The PDK used here is IHP SG13G2 with a modified .lib file: the timing, capacitance and power values were changed, while the .lef, .gds and wire RC files are unchanged. All results below are for the modified .lib, and differ from what the original PDK gives.

**src/rtl/event_ts_pkg.sv**
```systemverilog
// Shared definitions for the event timestamper slice.
//   TS_WIDTH      default width of captured counts and deltas
//   ts_entry_t    one FIFO entry: captured count plus delta to previous event
//   MIN_DEPTH     smallest legal FIFO depth
//   depth_is_legal  true when a depth is a power of two and >= MIN_DEPTH
package event_ts_pkg;

  localparam int unsigned TS_WIDTH  = 32;
  localparam int unsigned MIN_DEPTH = 2;

  typedef struct packed {
    logic [TS_WIDTH-1:0] count;
    logic [TS_WIDTH-1:0] delta;
  } ts_entry_t;

  function automatic bit depth_is_legal(input int unsigned depth);
    return (depth >= MIN_DEPTH) && ((depth & (depth - 1)) == 0);
  endfunction

endpackage

```
**src/rtl/event_timestamper_sync_fifo.sv**
```systemverilog
// Single-clock first-word-fall-through FIFO.
//   clk, rst      clock and synchronous active-high reset (empties the FIFO)
//   push, din     write request and data; a push while full is accepted only
//                 when a pop happens in the same cycle
//   pop           read request; ignored while empty
//   dout          head entry, valid whenever empty=0
//   full, empty   registered status flags
//   level         registered occupancy, 0..DEPTH
module sync_fifo
  import event_ts_pkg::*;
#(
  parameter type         T     = ts_entry_t,
  parameter int unsigned DEPTH = 8
) (
  input  logic                   clk,
  input  logic                   rst,
  input  logic                   push,
  input  T                       din,
  input  logic                   pop,
  output T                       dout,
  output logic                   full,
  output logic                   empty,
  output logic [$clog2(DEPTH):0] level
);

  localparam int unsigned AW = $clog2(DEPTH);
  localparam logic [AW:0] FULL_LVL = (AW + 1)'(DEPTH);

  T            mem_q [DEPTH];
  logic [AW:0] wr_ptr_q, wr_ptr_d;
  logic [AW:0] rd_ptr_q, rd_ptr_d;
  logic [AW:0] level_q, level_d;
  logic        empty_q, empty_d;
  logic        full_q, full_d;
  logic        do_push, do_pop;

  always_comb begin
    do_pop   = pop && !empty_q;
    // When full, the slot being written is the head being popped this cycle;
    // the head is read before the edge, so the overwrite is safe.
    do_push  = push && (!full_q || do_pop);
    wr_ptr_d = wr_ptr_q;
    rd_ptr_d = rd_ptr_q;
    level_d  = level_q;
    if (do_push) begin
      wr_ptr_d = wr_ptr_q + 1'b1;
    end
    if (do_pop) begin
      rd_ptr_d = rd_ptr_q + 1'b1;
    end
    if (do_push && !do_pop) begin
      level_d = level_q + 1'b1;
    end else if (do_pop && !do_push) begin
      level_d = level_q - 1'b1;
    end
    empty_d = (level_d == '0);
    full_d  = (level_d == FULL_LVL);
  end

  always_ff @(posedge clk) begin
    if (rst) begin
      wr_ptr_q <= '0;
      rd_ptr_q <= '0;
      level_q  <= '0;
      empty_q  <= 1'b1;
      full_q   <= 1'b0;
    end else begin
      wr_ptr_q <= wr_ptr_d;
      rd_ptr_q <= rd_ptr_d;
      level_q  <= level_d;
      empty_q  <= empty_d;
      full_q   <= full_d;
    end
  end

  always_ff @(posedge clk) begin
    if (do_push) begin
      mem_q[wr_ptr_q[AW-1:0]] <= din;
    end
  end

  assign dout  = mem_q[rd_ptr_q[AW-1:0]];
  assign full  = full_q;
  assign empty = empty_q;
  assign level = level_q;

endmodule

```
**src/rtl/event_timestamper.sv**
```systemverilog
// Timestamps rising edges of a synchronous event line against a free-running
// counter and queues (count, delta) pairs for a valid/ready consumer.
//   clk, rst   clock, synchronous active-high reset
//   count_in   counter value in the clk domain
//   evt_in     synchronous event level; a 0->1 transition is one event
//   ts_ready   consumer accepts the head entry
//   clr_ovf    clears overflow, drop_cnt and the delta reference
//   ts_valid   FIFO holds at least one entry
//   ts_count   head entry captured count
//   ts_delta   head entry delta to previous accepted event (mod 2^WIDTH)
//   level      FIFO occupancy
//   overflow   sticky: an event was dropped
//   drop_cnt   saturating count of dropped events
module event_timestamper
  import event_ts_pkg::*;
#(
  parameter int unsigned WIDTH  = TS_WIDTH,
  parameter int unsigned DEPTH  = 8,
  parameter int unsigned DROP_W = 8
) (
  input  logic                   clk,
  input  logic                   rst,
  input  logic [WIDTH-1:0]       count_in,
  input  logic                   evt_in,
  input  logic                   ts_ready,
  input  logic                   clr_ovf,
  output logic                   ts_valid,
  output logic [WIDTH-1:0]       ts_count,
  output logic [WIDTH-1:0]       ts_delta,
  output logic [$clog2(DEPTH):0] level,
  output logic                   overflow,
  output logic [DROP_W-1:0]      drop_cnt
);

  if (!depth_is_legal(DEPTH)) begin : g_bad_depth
    $error("event_timestamper: DEPTH must be a power of two and at least 2");
  end

  typedef struct packed {
    logic [WIDTH-1:0] count;
    logic [WIDTH-1:0] delta;
  } entry_t;

  logic              evt_q, evt_d;
  logic              have_last_q, have_last_d;
  logic [WIDTH-1:0]  last_count_q, last_count_d;
  logic              overflow_q, overflow_d;
  logic [DROP_W-1:0] drop_cnt_q, drop_cnt_d;

  logic   evt_edge, pop, dropped, accepted;
  logic   fifo_full, fifo_empty;
  entry_t push_entry, head_entry;

  always_comb begin
    evt_edge = evt_in && !evt_q;
    pop      = !fifo_empty && ts_ready;
    dropped  = evt_edge && fifo_full && !pop;
    accepted = evt_edge && !dropped;

    push_entry.count = count_in;
    // clr_ovf in the event cycle drops the reference, so the delta is 0.
    push_entry.delta = (have_last_q && !clr_ovf) ? (count_in - last_count_q) : '0;

    evt_d        = evt_in;
    last_count_d = accepted ? count_in : last_count_q;

    have_last_d = have_last_q;
    overflow_d  = overflow_q;
    drop_cnt_d  = drop_cnt_q;
    if (clr_ovf) begin
      have_last_d = 1'b0;
      overflow_d  = 1'b0;
      drop_cnt_d  = '0;
    end
    // The event wins over a simultaneous clear.
    if (accepted) begin
      have_last_d = 1'b1;
    end
    if (dropped) begin
      overflow_d = 1'b1;
      if (drop_cnt_d != '1) begin
        drop_cnt_d = drop_cnt_d + 1'b1;
      end
    end
  end

  always_ff @(posedge clk) begin
    if (rst) begin
      evt_q        <= 1'b1;
      have_last_q  <= 1'b0;
      last_count_q <= '0;
      overflow_q   <= 1'b0;
      drop_cnt_q   <= '0;
    end else begin
      evt_q        <= evt_d;
      have_last_q  <= have_last_d;
      last_count_q <= last_count_d;
      overflow_q   <= overflow_d;
      drop_cnt_q   <= drop_cnt_d;
    end
  end

  sync_fifo #(
    .T     (entry_t),
    .DEPTH (DEPTH)
  ) u_fifo (
    .clk   (clk),
    .rst   (rst),
    .push  (evt_edge),
    .din   (push_entry),
    .pop   (pop),
    .dout  (head_entry),
    .full  (fifo_full),
    .empty (fifo_empty),
    .level (level)
  );

  assign ts_valid = !fifo_empty;
  assign ts_count = head_entry.count;
  assign ts_delta = head_entry.delta;
  assign overflow = overflow_q;
  assign drop_cnt = drop_cnt_q;

endmodule

```
**config.mk**
```make
export PLATFORM = ihp-sg13g2
export DESIGN_NAME = event_timestamper
export DESIGN_NICKNAME = d
export VERILOG_FILES = /design/src/rtl/event_ts_pkg.sv /design/src/rtl/event_timestamper_sync_fifo.sv /design/src/rtl/event_timestamper.sv
export SDC_FILE = /design/constraint.sdc
export NUM_CORES = 1
export LEC_CHECK = 0
export BUFFER_PORTS_ARGS = -buffer_cell sg13g2_buf_2
export CAP_MARGIN = 20
export CORE_MARGIN = 25
export CORE_UTILIZATION = 28
export CTS_CLUSTER_SIZE = 7
export DETAILED_ROUTE_END_ITERATION = 6
export GPL_TIMING_DRIVEN = 0
export LIB_FILES = /design/modified/sg13g2_stdcell_typ_1p20V_25C.lib
export PLACE_DENSITY_LB_ADDON = 0.1
export RECOVER_POWER = 50
export REMOVE_ABC_BUFFERS = 1
export SLEW_MARGIN = 20
export SYNTH_ARGS = -nofsm -noshare
export SYNTH_HDL_FRONTEND = slang
export SYNTH_SLANG_ARGS = --single-unit
```
**constraint.sdc**
```tcl
create_clock -name clk -period 2.8 [get_ports clk]
set_input_delay 0.7 -clock clk [delete_from_list [all_inputs] [get_ports clk]]
set_output_delay 0.7 -clock clk [all_outputs]
set_load 0.03 [all_outputs]
```
**ihp-sg13g2_excerpts/config.mk**
```make
# Excerpt of ihp-sg13g2/config.mk
# A value set with ?= is a default, which the design's own settings replace.
export DONT_USE_CELLS += \
sg13g2_lgcp_1 \
sg13g2_sighold \
sg13g2_slgcp_1 \
sg13g2_dfrbp_2
export IO_PLACER_V ?= Metal2
export IO_PLACER_H ?= Metal3
export CORE_MARGIN ?= 17.5
export PLACE_DENSITY ?= 0.65
export MIN_ROUTING_LAYER    ?= Metal2
export MAX_ROUTING_LAYER    ?= Metal5
```
**ihp-sg13g2_excerpts/tech.lef**
```lef
# Excerpt of ihp-sg13g2/lef/sg13g2_tech.lef
LAYER Metal1
  TYPE ROUTING ;
  DIRECTION HORIZONTAL ;
  PITCH 0.42 ;
  WIDTH 0.16 ;
END Metal1
LAYER Metal2
  TYPE ROUTING ;
  DIRECTION VERTICAL ;
  PITCH 0.48 ;
  WIDTH 0.20 ;
END Metal2
LAYER Metal3
  TYPE ROUTING ;
  DIRECTION HORIZONTAL ;
  PITCH 0.42 ;
  WIDTH 0.20 ;
END Metal3
LAYER Metal4
  TYPE ROUTING ;
  DIRECTION VERTICAL ;
  PITCH 0.48 ;
  WIDTH 0.20 ;
END Metal4
LAYER Metal5
  TYPE ROUTING ;
  DIRECTION HORIZONTAL ;
  PITCH 0.42 ;
  WIDTH 0.20 ;
END Metal5
# Excerpt of ihp-sg13g2/lef/sg13g2_stdcell.lef
SITE CoreSite
  CLASS CORE ;
  SIZE 0.48 BY 3.78 ;
END CoreSite
```
**ihp-sg13g2_excerpts/setRC.tcl**
```tcl
# Excerpt of ihp-sg13g2/setRC.tcl
# kohm/um and pF/um, for estimates until the routed wires are extracted.
set_layer_rc -layer Metal2 -resistance 2.53519E-03 -capacitance 1.69121E-04
set_layer_rc -layer Metal3 -resistance 1.54329E-03 -capacitance 1.82832E-04
set_layer_rc -layer Metal4 -resistance 6.31424E-04 -capacitance 1.66454E-04
set_layer_rc -layer Metal5 -resistance 6.84051E-04 -capacitance 8.57431E-05
set_wire_rc -signal -resistance 2.07259E-03 -capacitance 1.73072E-04
set_wire_rc -clock -resistance 2.48603E-03 -capacitance 1.44812E-04
```
**ihp-sg13g2_excerpts/modified/cells.lib**
```liberty
/* modified .lib: these are not the original PDK's values */
/* An excerpt, not the whole library; the values are the modified ones that the flow read. It holds,
   for a selection of cell families, the type with the most instances after synthesis (run 1). Some
   cells of the worst setup path after layout (run 1) are included. Delay tables are given for some
   arcs of that path, cut to the rows and columns near its slews and loads. Of an arc's conditions,
   only those that set its delay on the path are kept. The other tables are samples, cut to their
   first index points. Everything else is left out. */
/* /design/modified/sg13g2_stdcell_typ_1p20V_25C.lib (modified) */
library (sg13g2_stdcell_typ_1p20V_25C) {
  delay_model : table_lookup;
  capacitive_load_unit (1,pf);
  leakage_power_unit : "1pW";
  time_unit : "1ns";
  voltage_unit : "1V";
  nom_voltage : 1.2;
  power_lut_template (POWER_7x7ds1) {
    variable_1 : input_transition_time;
    variable_2 : total_output_net_capacitance;
  }
  lu_table_template (TIMING_DELAY_7x7ds1) {
    variable_1 : input_net_transition;
    variable_2 : total_output_net_capacitance;
  }
  power_lut_template (passive_POWER_7x1ds1) {
    variable_1 : input_transition_time;
  }
  cell (sg13g2_a21oi_1) {
    area : 9.072;
    cell_leakage_power : 285.048;
    pin (Y) {
      direction : "output";
      function : "!((A1*A2)+B1)";
      max_capacitance : 0.3;
      timing () {
        related_pin : "A1";
        timing_sense : negative_unate;
        timing_type : combinational;
        cell_rise (TIMING_DELAY_7x7ds1) {
          index_1 ("0.0186, 0.0966, 0.174");
          index_2 ("0.001, 0.0234");
          values ( \
            "0.0337753, 0.128666", \
            "0.0523064, 0.152037", \
            "0.0624504, 0.171685" \
          );
        }
      }
    }
    pin (A1) {
      direction : "input";
      capacitance : 0.00298378;
    }
    pin (A2) {
      direction : "input";
      capacitance : 0.003019;
    }
    pin (B1) {
      direction : "input";
      capacitance : 0.00284951;
    }
  }
  cell (sg13g2_and2_1) {
    area : 9.072;
    cell_leakage_power : 261.459;
    pin (X) {
      direction : "output";
      function : "(A*B)";
      max_capacitance : 0.3;
      timing () {
        related_pin : "A";
        timing_sense : positive_unate;
        timing_type : combinational;
        cell_rise (TIMING_DELAY_7x7ds1) {
          index_1 ("0.0186, 0.0966");
          index_2 ("0.001, 0.0234");
          values ( \
            "0.0430934, 0.0878033", \
            "0.0640167, 0.109359" \
          );
        }
      }
    }
    pin (A) {
      direction : "input";
      capacitance : 0.00259341;
    }
    pin (B) {
      direction : "input";
      capacitance : 0.00258684;
    }
  }
  cell (sg13g2_buf_1) {
    area : 7.2576;
    cell_leakage_power : 257.039;
    pin (X) {
      direction : "output";
      function : "A";
      max_capacitance : 0.3;
      timing () {
        related_pin : "A";
        timing_sense : positive_unate;
        timing_type : combinational;
        cell_rise (TIMING_DELAY_7x7ds1) {
          index_1 ("0.0966, 0.174, 0.3294");
          index_2 ("0.039, 0.0648");
          values ( \
            "0.175516, 0.240868", \
            "0.195052, 0.260514", \
            "0.224029, 0.289195" \
          );
        }
      }
    }
    pin (A) {
      direction : "input";
      capacitance : 0.00219549;
    }
  }
  cell (sg13g2_buf_2) {
    area : 9.072;
    pin (X) {
      direction : "output";
      function : "A";
      max_capacitance : 0.6;
      timing () {
        related_pin : "A";
        timing_sense : positive_unate;
        timing_type : combinational;
        cell_rise (TIMING_DELAY_7x7ds1) {
          index_1 ("0.0186, 0.0966, 0.174, 0.3294");
          index_2 ("0.078, 0.1296, 0.216");
          values ( \
            "0.15467, 0.220145, 0.329707", \
            "0.18968, 0.25511, 0.36446", \
            "0.213134, 0.278645, 0.388033", \
            "0.248237, 0.313367, 0.422467" \
          );
        }
      }
    }
    pin (A) {
      direction : "input";
      capacitance : 0.00254068;
    }
  }
  cell (sg13g2_dfrbpq_1) {
    area : 48.9888;
    cell_leakage_power : 658.566;
    pin (Q) {
      direction : "output";
      function : "IQ";
      max_capacitance : 0.3;
      timing () {
        related_pin : "CLK";
        timing_sense : non_unate;
        timing_type : rising_edge;
        cell_rise (TIMING_DELAY_7x7ds1) {
          index_1 ("0.0186, 0.0966");
          index_2 ("0.039, 0.0648, 0.108");
          values ( \
            "0.222492, 0.282863, 0.383279", \
            "0.254633, 0.314703, 0.415184" \
          );
        }
      }
    }
    pin (CLK) {
      direction : "input";
      capacitance : 0.00376676;
      internal_power () {
        rise_power (passive_POWER_7x1ds1) {
          index_1 ("0.0186, 0.0966, 0.174");
          values ( \
            "0.0135876, 0.0131124, 0.0131449" \
          );
        }
      }
    }
    pin (D) {
      direction : "input";
      capacitance : 0.00193068;
    }
    pin (RESET_B) {
      direction : "input";
      capacitance : 0.00691786;
    }
    ff (IQ,IQN) {
      clear : "RESET_B'";
      clocked_on : "CLK";
      next_state : "D";
    }
  }
  cell (sg13g2_inv_1) {
    area : 5.4432;
    cell_leakage_power : 143.017;
    pin (Y) {
      direction : "output";
      function : "!(A)";
      max_capacitance : 0.3;
      timing () {
        related_pin : "A";
        timing_sense : negative_unate;
        timing_type : combinational;
        cell_rise (TIMING_DELAY_7x7ds1) {
          index_1 ("0.0186, 0.0966");
          index_2 ("0.001, 0.0234, 0.039");
          values ( \
            "0.0146009, 0.0602768, 0.0909773", \
            "0.0282817, 0.0904391, 0.122363" \
          );
        }
      }
    }
    pin (A) {
      direction : "input";
      capacitance : 0.00387106;
    }
  }
  cell (sg13g2_mux2_1) {
    area : 18.144;
    cell_leakage_power : 642.945;
    pin (X) {
      direction : "output";
      function : "(!S*A0)+(S*A1)";
      max_capacitance : 0.3;
      internal_power () {
        related_pin : "S";
        rise_power (POWER_7x7ds1) {
          index_1 ("0.0186, 0.0966");
          index_2 ("0.001, 0.0234, 0.039");
          values ( \
            "0.0119813, 0.0124837, 0.01252", \
            "0.0118608, 0.0123377, 0.0124148" \
          );
        }
      }
    }
    pin (A0) {
      direction : "input";
      capacitance : 0.0025303;
    }
    pin (A1) {
      direction : "input";
      capacitance : 0.002625;
    }
    pin (S) {
      direction : "input";
      capacitance : 0.00459578;
    }
  }
  cell (sg13g2_mux4_1) {
    area : 38.1024;
    pin (X) {
      direction : "output";
      function : "(A0*(!S0*!S1))+(A1*(S0*!S1))+(A2*(!S0*S1))+(A3*(S0*S1))";
      max_capacitance : 0.3;
      timing () {
        related_pin : "S0";
        timing_sense : negative_unate;
        timing_type : combinational;
        when : "(A2 * !A3 * S1)";
        cell_fall (TIMING_DELAY_7x7ds1) {
          index_1 ("0.0966, 0.174, 0.3294, 0.6408");
          index_2 ("0.001, 0.0234");
          values ( \
            "0.135968, 0.182834", \
            "0.150617, 0.197432", \
            "0.172172, 0.218876", \
            "0.204374, 0.251233" \
          );
        }
      }
    }
    pin (A0) {
      direction : "input";
      capacitance : 0.00253198;
    }
    pin (A1) {
      direction : "input";
      capacitance : 0.00251136;
    }
    pin (A2) {
      direction : "input";
      capacitance : 0.00253076;
    }
    pin (A3) {
      direction : "input";
      capacitance : 0.00258696;
    }
    pin (S0) {
      direction : "input";
      capacitance : 0.00750639;
    }
    pin (S1) {
      direction : "input";
      capacitance : 0.00456643;
    }
  }
  cell (sg13g2_nand2_1) {
    area : 7.2576;
    cell_leakage_power : 140.555;
    pin (Y) {
      direction : "output";
      function : "!(A*B)";
      max_capacitance : 0.3;
      timing () {
        related_pin : "A";
        timing_sense : negative_unate;
        timing_type : combinational;
        cell_rise (TIMING_DELAY_7x7ds1) {
          index_1 ("0.0186, 0.0966");
          index_2 ("0.001, 0.0234");
          values ( \
            "0.0181744, 0.0694882", \
            "0.0349645, 0.10361" \
          );
        }
      }
      internal_power () {
        related_pin : "B";
        rise_power (POWER_7x7ds1) {
          index_1 ("0.0186, 0.0966");
          index_2 ("0.001, 0.0234, 0.039");
          values ( \
            "0.00257032, 0.00276473, 0.00273221", \
            "0.00236931, 0.00258536, 0.0025922" \
          );
        }
      }
    }
    pin (A) {
      direction : "input";
      capacitance : 0.00372285;
    }
    pin (B) {
      direction : "input";
      capacitance : 0.00384177;
    }
  }
  cell (sg13g2_nor2_1) {
    area : 7.2576;
    cell_leakage_power : 199.846;
    pin (Y) {
      direction : "output";
      function : "!(A+B)";
      max_capacitance : 0.3;
      timing () {
        related_pin : "A";
        timing_sense : negative_unate;
        timing_type : combinational;
        cell_rise (TIMING_DELAY_7x7ds1) {
          index_1 ("0.0186, 0.0966");
          index_2 ("0.001, 0.0234, 0.039");
          values ( \
            "0.0281051, 0.115854, 0.176006", \
            "0.0439591, 0.136707, 0.197061" \
          );
        }
      }
    }
    pin (A) {
      direction : "input";
      capacitance : 0.00276702;
    }
    pin (B) {
      direction : "input";
      capacitance : 0.00265634;
    }
  }
  cell (sg13g2_o21ai_1) {
    area : 9.072;
    cell_leakage_power : 163.366;
    pin (Y) {
      direction : "output";
      function : "!((A1+A2)*B1)";
      max_capacitance : 0.3;
      timing () {
        related_pin : "A1";
        timing_sense : negative_unate;
        timing_type : combinational;
        cell_rise (TIMING_DELAY_7x7ds1) {
          index_1 ("0.0186, 0.0966");
          index_2 ("0.001, 0.0234, 0.039");
          values ( \
            "0.0347576, 0.116286, 0.172112", \
            "0.0495811, 0.133137, 0.189109" \
          );
        }
      }
    }
    pin (A1) {
      direction : "input";
      capacitance : 0.00343898;
    }
    pin (A2) {
      direction : "input";
      capacitance : 0.00340741;
    }
    pin (B1) {
      direction : "input";
      capacitance : 0.00327382;
    }
  }
  cell (sg13g2_or2_1) {
    area : 9.072;
    cell_leakage_power : 222.896;
    pin (X) {
      direction : "output";
      function : "(A+B)";
      max_capacitance : 0.3;
      timing () {
        related_pin : "A";
        timing_sense : positive_unate;
        timing_type : combinational;
        cell_rise (TIMING_DELAY_7x7ds1) {
          index_1 ("0.0186, 0.0966");
          index_2 ("0.001, 0.0234, 0.039");
          values ( \
            "0.0349474, 0.0758514, 0.10278", \
            "0.0579888, 0.0992174, 0.126179" \
          );
        }
      }
    }
    pin (A) {
      direction : "input";
      capacitance : 0.00246875;
    }
    pin (B) {
      direction : "input";
      capacitance : 0.00229712;
    }
  }
  cell (sg13g2_tiehi) {
    area : 7.2576;
    cell_leakage_power : 135.294;
    pin (L_HI) {
      direction : "output";
      function : "1";
    }
  }
  cell (sg13g2_xnor2_1) {
    area : 14.5152;
    cell_leakage_power : 416.801;
    pin (Y) {
      direction : "output";
      function : "!(A^B)";
      max_capacitance : 0.3;
      timing () {
        related_pin : "A";
        timing_sense : non_unate;
        timing_type : combinational;
        cell_rise (TIMING_DELAY_7x7ds1) {
          index_1 ("0.0186, 0.0966");
          index_2 ("0.001, 0.0234, 0.039");
          values ( \
            "0.0331816, 0.113713, 0.168572", \
            "0.0499821, 0.133336, 0.188416" \
          );
        }
      }
    }
    pin (A) {
      direction : "input";
      capacitance : 0.00522826;
    }
    pin (B) {
      direction : "input";
      capacitance : 0.00473213;
    }
  }
}
```
Results with the modified .lib:
Cells and area after synthesis (run 1), for the excerpt's cell types

Cells by type:

| cell type                     | number | area (µm²) |
|---|---|---|
| dfrbpq_1                      | 570    | 27,923.6 |
| nand2_1                       | 469    | 3,403.8 |
| o21ai_1                       | 363    | 3,293.1 |
| mux2_1                        | 243    | 4,409.0 |
| buf_1                         | 184    | 1,335.4 |
| mux4_1                        | 128    | 4,877.1 |
| a21oi_1                       | 67     | 607.8 |
| buf_2                         | 53     | 480.8 |
| nor2_1                        | 45     | 326.6 |
| xnor2_1                       | 41     | 595.1 |
| inv_1                         | 26     | 141.5 |
| or2_1                         | 10     | 90.7 |
| and2_1                        | 6      | 54.4 |
| tiehi                         | 1      | 7.3 |
| types not in the excerpt (25) | 220    | 2,501.9 |
| all cells                     | 2,426  | 50,048.2 |

Cell delays on the worst setup path of the routed design (run 1)

Extracted parasitics: loads include the wires, and delays are computed at the effective capacitance, not at the whole load.

Path kind: reg2out
Launch clock arrival: 0.3092 ns

Arcs:

| cell type | arc      | transitions  | input wire delay (ns) | input transition (ns) | fanout | output load (pF) | arc delay (ns) | output arrival (ns) |
|---|---|---|---|---|---|---|---|---|
| dfrbpq_1  | CLK -> Q | rise -> rise | 0.0000                | 0.0241                | 3      | 0.0507           | 0.2513         | 0.5605 |
| buf_2     | A -> X   | rise -> rise | 0.0016                | 0.1765                | 4      | 0.0991           | 0.2364         | 0.7985 |
| buf_1     | A -> X   | rise -> rise | 0.0002                | 0.1893                | 4      | 0.0612           | 0.2518         | 1.0505 |
| buf_2     | A -> X   | rise -> rise | 0.0003                | 0.2309                | 6      | 0.0806           | 0.2272         | 1.2779 |
| buf_2     | A -> X   | rise -> rise | 0.0002                | 0.1548                | 8      | 0.1155           | 0.2539         | 1.5320 |
| mux4_1    | S0 -> X  | rise -> fall | 0.0019                | 0.2185                | 1      | 0.0043           | 0.1638         | 1.6977 |
| mux2_1    | A1 -> X  | fall -> fall | 0.0000                | 0.0258                | 1      | 0.0193           | 0.0932         | 1.7909 |
| buf_2     | A -> X   | fall -> fall | 0.0005                | 0.0487                | 1      | 0.0354           | 0.1100         | 1.9014 |

Data arrival time: 1.9022 ns
Required time: 2.1000 ns
Path slack: 0.1978 ns

Results with the modified .lib:
==> impl_results.md, run 1 <==
- Status: complete, but fails checks
- Most common cell on crit path: buf_2
- Post-DP Area: 0.0551 mm2
- Global Route Usage Sum: 0.0707
- Failing checks: max-fanout violations
- CTS clk-pin slew, worst paths: about 0.02 ns
- Port Buffers: 114
- Arrival time worst endpoint: roughly 1.9 ns
- Die height: between 400 and 500 um
- F_max: around 380 MHz
- CP max stage delay: ~0.25 ns
- H-tree Lvls: 4
- Max stage delay cell, worst path: dfrbpq_1
- #FFs+latches synth: 570
- Post-Syn Area: ~0.05 mm2
- Final period util: 0.929
- DRC: 0
- Pint: between 20 and 25 mW
- Initial core utilization: 0.283
- Total CTS buffers: 99
- Routed WL: roughly 120,000 um
- Synthesized netlist cell count: between 2,000 and 2,500
- Maximum vdd drop: ~5.0 mV
- Share of cells above drive strength 1: 0.0708
- NumNets Final: about 3,300
- CP Capture Type: output pin
- Sw frac: 0.169
- Grt Metal4 use: 0
- Leakage: roughly 17,000 nW
- Yosys top cell area share: 0.558
- Minimum clock period after layout: between 2 and 3 ns
- Seq/Total Area, Yosys: 0.558
- DIE AREA: 0.224 mm2
- Placeable Area: between 0.15 and 0.2 mm2
- Worst-Margin Slew: between 0.5 and 0.6 ns
- P_sw: approximately 4.2 mW
- Vias in the first global route: 20,900
- Kind of critical path: reg -> out
- Final Hold Viols: 0
- Max-fanout violation count: 1
- Total power: between 20 and 25 mW
- Synth Warn #: 1
- CTS Buffer Depth: 3
- Ports: between 100 and 150
- Cells along the critical path: buf_2 -> buf_1 -> buf_2 -> buf_2 -> mux4_1 -> mux2_1 -> buf_2
- Pin count of the biggest net entering global routing: 17
- Die Span X: roughly 470 um
- GRT overflow: 0
- Worst-Skew Late Latency: 0.31 ns
- CTS tree: built
- Via count: between 15,000 and 20,000
- Netlist cell types: 39
- Post-DP HPWL: 93,000 um
- Relative slew slack: 0.773
- Final setup viols: 0
- GPL Wtd Cong: around 0.48
- Row count: roughly 110
- CTS Sinks: 570
- Post-layout util: 0.340
- Leading area contributor after synthesis: dfrbpq_1
- First drt pass iteration count: 4
- Busiest grt layer: Metal2
- Comb power frac: 0.077
- Post-DR wirelength/cell: roughly 37 um
- Final Max Tran Viols: 0
- Final non-filler cell area: ~0.06 mm2
- Critical Path Source Type: flop
- Hold Path Class: reg -> reg
- Tapcells: 0
- Max-cap violations: 0
- Sequential Power Share: 0.575
- RSZ-0062 raised after global routing: false
- Setup skew after layout: between 0.01 and 0.015 ns
- CP bufs+invs: 5
- Initial DRC Count: 757
- CP top delay family: buffers and inverters
- Initial antenna violation count: 0
- Syn avg cell area: between 20 and 25 um2
- Critical Path RT: around 2.1 ns
- DR vias/cell: about 5.9
- CTS root buf: buf_16
- Antenna Cells: 0
- Metal2 Track Usage GR: 0.159
- Most area-consuming cells after synthesis: dfrbpq_1 56%, mux4_1 9.7%, mux2_1 8.8%
- Post-route setup TNS: 0 ns
- Clk pwr share: 0.348
- First-pass GRT wire length: 175,000 um
- Hold_buf cts: 0
- Most frequent cells in the layout: 570 x dfrbpq_1, 570 x tiehi, 474 x nand2_1, 363 x o21ai_1, 290 x buf_1
- Final ANT Viol Nets: 0
- Area Overhead vs Synth: 20.4%
- Power Density: about 400 mW/mm2
- Dominant synthesized flop cell: dfrbpq_1
- Critical Path Fanout Max: 8
- GR Util Metal3: 0.127
## cells by family after synthesis
kind of cell / after synthesis / share of synthesized area
multiplexers: 371 / 0.186
AND/OR/NAND/NOR: 677 / 0.107
AO/OA/AOI/OAI: 463 / 0.0867
other: 1 / 0.000145
flip-flops: 570 / 0.558
buffers and inverters: 284 / 0.0456
XOR/XNOR: 60 / 0.0174
## Yosys cell counts (5+ instances only)
master      n
a21o_1     11
a21oi_1    67
a21oi_2     6
a221oi_1   10
a22oi_1     5
and2_1      6
buf_1     184
buf_2      53
buf_4      14
dfrbpq_1  570
inv_1      26
mux2_1    243
mux4_1    128
nand2_1   469
nand2_2     7
nand2b_1   38
nand3_1    23
nand3b_1    6
nand4_1     7
nor2_1     45
nor2b_1    30
nor3_1     16
nor4_1      6
o21ai_1   363
or2_1      10
xnor2_1    41
xor2_1     19
## metrics by stage
| stage | setup WS, ns | hold slack [ns] | std cells |
|---|---|---|---|
| after floorplan | -1.76 | 0.206 | 2740 |
| after global placement | -6.35 | 0.213 | 2854 |
| after detailed placement | -0.514 | 0.215 | 3136 |
| after CTS | 0.000661 | 0.221 | 3250 |
| after global routing | 0.00965 | 0.227 | 3250 |
| final | 0.198 | 0.219 | 3250 |
## flip-flops by register name, summed over array words and instances (netlist names), named ones only
name	cells
evt_q	1
u_fifo.rd_ptr_q	3
u_fifo.wr_ptr_q	3
u_fifo.mem_q	512
last_count_q	32
have_last_q	1
u_fifo.level	4
u_fifo.empty	1
u_fifo.full	1
overflow	1
drop_cnt	8
## worst reg2reg max path, stage delays in order (launching register included)
cell      delay (ns)
dfrbpq_1        0.15
inv_1           0.04
nand2_1         0.10
a21oi_2         0.16
buf_2           0.21
buf_1           0.18
buf_1           0.21
nand4_1         0.16
buf_1           0.24
buf_1           0.22
buf_1           0.23
buf_1           0.21
nand2_1         0.07
o21ai_1         0.03
## final timing paths
kind	startpoint	endpoint	slack, ns	cells after the start
max reg2reg	u_fifo.empty	u_fifo.mem_q[7][9]	0.51	13
min	u_fifo.mem_q[4][37]	u_fifo.mem_q[4][37]	0.22	2
max	flop	ts_count[23]	0.20	7
min reg2reg	u_fifo.mem_q[4][37]	u_fifo.mem_q[4][37]	0.22	2
## timing repair
item                                    4_1_cts  5_1_grt
resized for setup                             7        5
setup buffers                                 0        0
cloned                                        0        0
endpoints found under the setup margin       38       31
## cell type report
class	count	area (um2)
inverter	29	167
fill	11200	117000
tie	570	4140
clock buffer	114	5170
multi-input combinational	1571	19800
timing repair buffer	396	3070
sequential	570	27900
## power by group through the flow
stage	Clock, mW	Sequential (mW)	Combinational (mW)
5_1_grt	9.07	14.3	2.11
4_1_cts	8.74	14.3	1.97
3_3_place_gp	0	14.5	2.40
3_5_place_dp	0	14.4	1.96
2_1_floorplan	0	14.4	1.52
6_report	8.63	14.3	1.92
## per-layer routing
layer	wire, um	part of all wire
Metal5	0	0
Metal4	1030	0.0084
Metal3	59700	0.49
Metal2	61100	0.50
Power figures use the tool's default switching activity.
==> run 2: changes to the inputs <==
Settings changed: ABC_AREA set to 1, HOLD_SLACK_MARGIN set to 0.08.
Results with the modified .lib:
==> run 2 against run 1 <==
Against the previous run: the flow still finishes with violations (max-fanout violations); largest cell class unchanged; highest routed layer is now Metal5; first-iteration DRC count increased by 36%; flip-flop and latch count unchanged; cell area grew 2.2%; hold slack better by 0.0049 ns; clock skew is essentially flat; fmax fell by 1.8%; clock power is 0.6% higher; critical path depth rose by 22.
==> impl_results.md, run 2 <==
- Status: complete, but fails checks
- Failing checks: max-fanout violations
- Sequential Power Share: 0.569 (-0.006)
- Synthesized netlist cell count: 3,356 (+38%)
- Critical Path RT: 3.02 ns (+0.92 ns)
- Vias in the first global route: 24,000 (+15%)
- Comb power frac: 0.099 (+0.022)
- DIE AREA: 0.227 mm2 (+1.6%)
- Tapcells: 0 (unchanged)
- Setup skew after layout: 0.0112 ns (-0.000108 ns)
- Hold Path Class: reg -> reg
- Relative slew slack: 0.774 (+0.00127)
- Hold path start: u_fifo.mem_q[1][24]
- Most common cell in the netlist: o21ai_1
- CTS tree: built
- Ports: 115 (unchanged)
- Initial antenna violation count: 1 (+1)
- Synth Warn #: 1 (unchanged)
- Final ANT Viol Nets: 0 (unchanged)
- Kind of critical path: in -> reg
- Post-DP Area: 0.0564 mm2 (+2.3%)
- Most common cell on crit path: o21ai_1
- Post-Syn Area: 0.0509 mm2 (+1.8%)
- Yosys top cell area share: 0.548 (-0.00973)
- Max stage delay cell, worst path: nor2b_2
- Post-layout util: 0.342 (+0.00115)
- Routed Metal2 length: 63,500 um (+3.8%)
- Most frequent cells in the layout: 746 x o21ai_1, 570 x tiehi, 568 x dfrbpq_1, 441 x a21oi_1, 426 x inv_1
- Die height: 477 um (+0.79%)
- NumNets Final: 4,228 (+29%)
- Area Overhead vs Synth: 20.9%
- Critical Path Sink: u_fifo.mem_q[5][31]
- Final Hold Viols: 0 (unchanged)
- DR vias/cell: 5.52 (-7.1%)
- GRT overflow: 0 (unchanged)
- Max-cap violations: 0 (unchanged)
- Final setup viols: 0 (unchanged)
- Post-DP HPWL: 99,300 um (+6.8%)
- Arrival time worst endpoint: 2.87 ns (+0.97 ns)
- H-tree Lvls: 4 (unchanged)
- Dominant synthesized flop cell: dfrbpq_1
- Critical Path Fanout Max: 8 (unchanged)
- Final non-filler cell area: 0.0616 mm2 (+2.2%)
- CTS root buf: buf_16
- Hold slack: 0.224 ns (+0.00495 ns)
- Max-fanout violation count: 2 (+1)
- DRC: 0 (unchanged)
- Critical Path Source Type: input pin
- CTS Buffer Depth: 3 (unchanged)
- Post-DR wirelength/cell: 31.1 um (-17%)
- Clk pwr share: 0.332 (-0.016)
- First-pass GRT wire length: 188,000 um (+7.2%)
- Leading cell type in the layout, fill and taps excluded: o21ai_1
- Final Max Tran Viols: 0 (unchanged)
- Pin count of the biggest net entering global routing: 17 (unchanged)
- Hold_buf cts: 0 (unchanged)
- CP max stage delay: 0.18 ns (-0.07 ns)
- Reg2Reg Depth: 17 (+4)
- CTS clk-pin slew, worst paths: 0.02 ns (about the same)
- Row count: 112 (+0.90%)
- Maximum vdd drop: 6.92 mV (+38%)
- Routed WL: 131,000 um (+7.4%)
- Via count: 23,200 (+20%)
- #FFs+latches synth: 570 (unchanged)
- F_max: 378 MHz (-1.8%)
- Metal4 wire len: 1660 um (+61%)
- Worst-Skew Late Latency: 0.32 ns (about the same)
- Final period util: 0.946 (+0.0167)
- Most area-consuming cells after synthesis: dfrbpq_1 55%, o21ai_1 13%, a21oi_1 7.9%
- Netlist cell types: 28 (-28%)
- Placeable Area: 0.180 mm2 (+1.8%)
- Minimum clock period after layout: 2.65 ns (+0.0468 ns)
- Global Route Usage Sum: 0.0740 (+0.00326)
- Worst Setup SP: count_in[1]
- CP Capture Type: flop
- Power Density: 425 mW/mm2 (+3.1%)
- GPL Wtd Cong: 0.461 (-3.5%)
- P_sw: 5.08 mW (+21%)
- RSZ-0062 raised after global routing: false
- Leading area contributor after synthesis: dfrbpq_1
- Port Buffers: 114 (unchanged)
- R2R Path Start: u_fifo.empty
- CTS Sinks: 570 (unchanged)
- Sw frac: 0.194 (+0.0248)
- First drt pass iteration count: 5 (+1)
- Total power: 26.2 mW (+5.3%)
- Initial DRC Count: 1,032 (+36%)
- WL Metal3: 65,800 um (+10%)
- Die Span X: 477 um (+0.79%)
- Max reg flops: 512 (unchanged)
- Reg2reg end: u_fifo.mem_q[7][30]
- Leakage: 17,500 nW (+0.31%)
- Pint: 21.1 mW (+2.2%)
- Initial core utilization: 0.283 (about the same)
- Post-CTS setup buffer count: 0 (unchanged)
- Worst-Margin Slew: 0.566 ns (-0.00318 ns)
- Share of cells above drive strength 1: 0.0654 (-0.00536)
- Syn avg cell area: 15.2 um2 (-26%)
- Worst reg2reg setup slack: 0.49 ns (-0.02 ns)
- Seq/Total Area, Yosys: 0.548 (-0.00973)
- Total CTS buffers: 99 (unchanged)
- Synth cell count leaders: 746 x o21ai_1, 570 x dfrbpq_1, 441 x a21oi_1, 427 x inv_1, 380 x nand2_1
==> run 2: critical path, delay by kind of cell <==
family,cells,cell delay [ns]
and+or+nand+nor,11,0.59
buffers and inverters,2,0.17
AOI/OAI and AO/OA,16,1.37
==> run 2: metal layers <==
layer	vias up	track usage	share of wire
Metal5	-	0	0.00022
Metal4	3	0.000362	0.013
Metal3	218	0.137	0.50
Metal2	10500	0.160	0.48
Metal1	12500	-	-
==> run 2: cell families (layout without fill, tap and decap cells) <==
family / Yosys count / count (layout) / share of synthesized area
AO/OA/AOI/OAI: 1221 / 1221 / 0.219
AND/OR/NAND/NOR: 767 / 767 / 0.115
buffers and inverters: 714 / 993 / 0.0888
flip-flops: 570 / 570 / 0.548
multiplexers: 73 / 73 / 0.0260
XOR/XNOR: 10 / 10 / 0.00285
other: 1 / 571 / 0.000142
==> run 2: repair_timing <==
| item | 4_1_cts | 5_1_grt |
|---|---|---|
| endpoints found under the setup margin | 73 | 29 |
| gates resized for setup | 21 | 6 |
| pin swaps | 0 | 1 |
| gates cloned | 0 | 0 |
==> run 2: power groups by stage <==
stage	Combinational (mW)	Clock [mW]	Sequential [mW]
final	2.60	8.68	14.9
after CTS	2.68	8.79	14.9
after global placement	2.58	0	15.1
after detailed placement	2.68	0	15.0
after global routing	2.96	9.10	14.9
after floorplan	1.65	0	15.0
==> run 2: per-stage QoR <==
step	std cells	setup WS, ns	setup TNS [ns]
after global placement	3752	-7.58	-2284.96
final	4205	0.151	0
after global routing	4205	0.000774	0
after floorplan	3638	-3.17	-575.96
after detailed placement	4095	-0.617	-19.03
after CTS	4204	0.0393	0
==> run 2: how the worst min path moves through the flow <==
stage / endpoint / slack [ns] / depth (start not counted)
6_report: u_fifo.mem_q[1][24] / 0.22 / 2
5_1_grt: u_fifo.mem_q[6][12] / 0.23 / 2
4_1_cts: u_fifo.mem_q[6][9] / 0.23 / 2
3_5_place_dp: u_fifo.mem_q[5][59] / 0.22 / 2
3_3_place_gp: u_fifo.mem_q[0][17] / 0.22 / 2
2_1_floorplan: u_fifo.mem_q[0][15] / 0.21 / 2
==> run 2: layout make-up <==
cell class,instances,area [um2]
diodes,1,5.44
clock buffers,114,5170
fillers,11900,119000
inverters,427,2330
multi-input cells,2071,18500
flip-flops and latches,570,27900
tie cells,570,4140
repair buffers,452,3510
==> run 3: changes to the inputs <==
Settings changed: BUFFER_PORTS_ARGS -buffer_cell sg13g2_buf_2 to -buffer_cell sg13g2_buf_1, CORE_UTILIZATION 28 to 35, CTS_CLUSTER_DIAMETER set to 120.
Results with the modified .lib:
==> run 3 against run 2 <==
Against the previous run: the run still ends with max-fanout violations unresolved; clock power barely moved; cell area decreased by 0.37%; sequential power about the same; total power is 0.40% lower; clock skew shrank 0.0022 ns; largest power group unchanged; critical path type unchanged; combinational power shrank 3%; hold slack is essentially flat; clock-buffer cell count is the same.
==> impl_results.md, run 3 (synthesized netlist as in run 2, its figures left out) <==
- Global Route Usage Sum: 0.0858 (+0.0119)
- Routed WL: 124,000 um (-5.6%)
- GPL Wtd Cong: 0.472 (+2.5%)
- Final Hold Viols: 0 (unchanged)
- Most common cell on crit path: buf_1
- Worst-Margin Slew: 0.562 ns (-0.00326 ns)
- Share of cells above drive strength 1: 0.0400 (-0.0254)
- Reg2reg end: u_fifo.mem_q[7][63]
- Critical Path Source Type: input pin
- Area Overhead vs Synth: 20.4%
- Power Density: 425 mW/mm2 (about the same)
- Initial core utilization: 0.354 (+0.0714)
- Post-route setup TNS: 0 ns (unchanged)
- Layout fillers: 8,914 (-25%)
- Hold_buf cts: 0 (unchanged)
- WP depth: 17 (-41%)
- CP Capture Type: flop
- CP max stage delay: 0.30 ns (+0.12 ns)
- Routed Metal2 length: 61,200 um (-3.6%)
- Final period util: 0.956 (+0.00972)
- R2R Path Start: u_fifo.empty
- Post-DP Area: 0.0561 mm2 (-0.43%)
- Setup skew after layout: 0.00900 ns (-0.00221 ns)
- Critical Path RT: 3.00 ns (-0.02 ns)
- CTS tree: built
- Hold path depth: 2 (unchanged)
- Die Span X: 431 um (-9.4%)
- FF/Latch Area: 0.0279 mm2 (about the same)
- Final non-filler cell area: 0.0613 mm2 (-0.37%)
- Max-cap violations: 0 (unchanged)
- Fin worst setup slack: 0.124 ns (-0.0272 ns)
- Post-DR wirelength/cell: 29.4 um (-5.5%)
- Worst reg2reg setup slack: 0.40 ns (-0.09 ns)
- CP top delay family: buffers and inverters
- Initial DRC Count: 1,063 (+3.0%)
- Dpl ws: -0.399 ns (+0.218 ns)
- Row count: 100 (-11%)
- NumNets Final: 4,226 (-0.047%)
- Sw frac: 0.193 (-0.000695)
- Clk pwr share: 0.332 (about the same)
- Hold EP: u_fifo.mem_q[1][24]
- Max-fanout violation count: 1 (-1)
- Worst Setup SP: evt_in
- Maximum vdd drop: 14.4 mV (+110%)
- Kind of critical path: in -> reg
- Pin count of the biggest net entering global routing: 17 (unchanged)
- Vias in the first global route: 23,300 (-3.2%)
- Port Buffers: 114 (unchanged)
- Multi-input combinational cell area: 0.0185 mm2 (about the same)
- F_max: 374 MHz (-1.0%)
- Worst-Skew Late Latency: 0.31 ns (about the same)
- RSZ-0062 raised after global routing: false
- Reg2Reg Depth: 18 (+1)
- Placeable Area: 0.144 mm2 (-20%)
- Leading cell type in the layout, fill and taps excluded: o21ai_1
- WL Metal3: 60,200 um (-8.5%)
- CTS clk-pin slew, worst paths: 0.02 ns (about the same)
- Antenna Cells: 0 (-1)
- Cells along the critical path: buf_1 -> nor2b_1 -> nand2_1 -> buf_1 -> buf_1 -> buf_1 -> nor2_1 -> inv_1 -> nor2_1 -> inv_1 -> nor2_1 -> buf_2 -> buf_1 -> buf_1 -> buf_1 -> nand2_1 -> o21ai_1
- CTS Sinks: 570 (unchanged)
- Relative slew slack: 0.776 (+0.00130)
- P_sw: 5.04 mW (-0.76%)
- # placed instances: 4,090 (-0.12%)
- Finished Layout Cells: 4,202 (-0.071%)
- Final Max Tran Viols: 0 (unchanged)
- Final setup viols: 0 (unchanged)
- Metal4 wire len: 2220 um (+34%)
- DRC: 0 (unchanged)
- DIE AREA: 0.186 mm2 (-18%)
- CTS root buf: buf_16
- H-tree Lvls: 4 (unchanged)
- Hold path start: u_fifo.mem_q[1][24]
- Pint: 21.0 mW (-0.29%)
- Post-DP HPWL: 93,600 um (-5.7%)
- Total power: 26.0 mW (-0.40%)
- First drt pass iteration count: 5 (unchanged)
- Max reg flops: 512 (unchanged)
- Status: complete, but fails checks
- GRT overflow: 0 (unchanged)
- Leakage: 12,300 nW (-30%)
- Hold Path Class: reg -> reg
- Most frequent cells in the layout: 746 x o21ai_1, 570 x tiehi, 569 x dfrbpq_1, 441 x a21oi_1, 432 x buf_1
- Total CTS buffers: 99 (unchanged)
- Ports: 115 (unchanged)
- Initial antenna violation count: 1 (unchanged)
- First-pass GRT wire length: 179,000 um (-4.7%)
- CTS Buffer Depth: 3 (unchanged)
- CP bufs+invs: 10 (+8)
- Via count: 23,300 (+0.65%)
- Final ANT Viol Nets: 0 (unchanged)
- Minimum clock period after layout: 2.68 ns (+0.0272 ns)
- Critical Path Fanout Max: 8 (unchanged)
- Max stage delay cell, worst path: buf_1
- DR vias/cell: 5.56 (+0.72%)
- Die height: 431 um (-9.4%)
- Sequential Power Share: 0.571 (+0.002)
- Arrival time worst endpoint: 2.88 ns (about the same)
- Comb power frac: 0.096 (-0.003)
- Failing checks: max-fanout violations
- Tapcells: 0 (unchanged)
[run 3: changes by cell type in the layout (fill, tap and decap cells not counted), moves of 2 or more]
cell     before  now
buf_1       331  432
nor2b_2      27   25
buf_2       119   17
nor2b_1      34   36
[run 3: how the worst max path moves through the flow]
| stage | endpoint | slack [ns] |
|---|---|---|
| after CTS | ts_count[20] | 0.02 |
| after global placement | ts_delta[2] | -7.31 |
| after global routing | u_fifo.mem_q[7][63] | 0.0005 |
| after detailed placement | u_fifo.mem_q[7][30] | -0.40 |
| final | u_fifo.mem_q[7][63] | 0.12 |
| after floorplan | ts_delta[10] | -3.17 |
[run 3: tightest hold or removal path, stage by stage, from the launching register on]
cell	delay, ns
dfrbpq_1	0.14
inv_1	0.03
o21ai_1	0.03
[run 3: cell type report]
cell class	count	area share
repair buffers	450	0.0539
tie cells	570	0.0674
multi-input cells	2071	0.301
clock buffers	114	0.0843
flip-flops and latches	570	0.455
inverters	427	0.0379
[run 3: repair_timing]
| item | in CTS | in global routing |
|---|---|---|
| setup endpoints to repair | 64 | 47 |
| setup buffers | 0 | 4 |
| pin swaps | 0 | 0 |
| resized for setup | 14 | 8 |
[run 3: power groups by stage]
stage / clock (mW) / combinational, mW / sequential [mW]
2_1_floorplan: 0 / 1.65 / 15.0
3_3_place_gp: 0 / 2.45 / 15.1
3_5_place_dp: 0 / 2.56 / 15.0
4_1_cts: 8.72 / 2.55 / 14.9
5_1_grt: 9.05 / 2.85 / 14.9
6_report: 8.66 / 2.51 / 14.9
[run 3: routing by layer]
metal   track usage  up-vias  share of wire
Metal4      0.00103        3          0.018
Metal5            0        -        0.00040
Metal3        0.154      304           0.49
Metal1            -    12500              -
Metal2        0.192    10600           0.50
[run 3: through the flow]
stage / utilization / hold WS, ns
3_5_place_dp: 0.390 / 0.219
6_report: 0.426 / 0.224
4_1_cts: 0.426 / 0.226
5_1_grt: 0.426 / 0.232
3_3_place_gp: 0.373 / 0.218
2_1_floorplan: - / 0.210
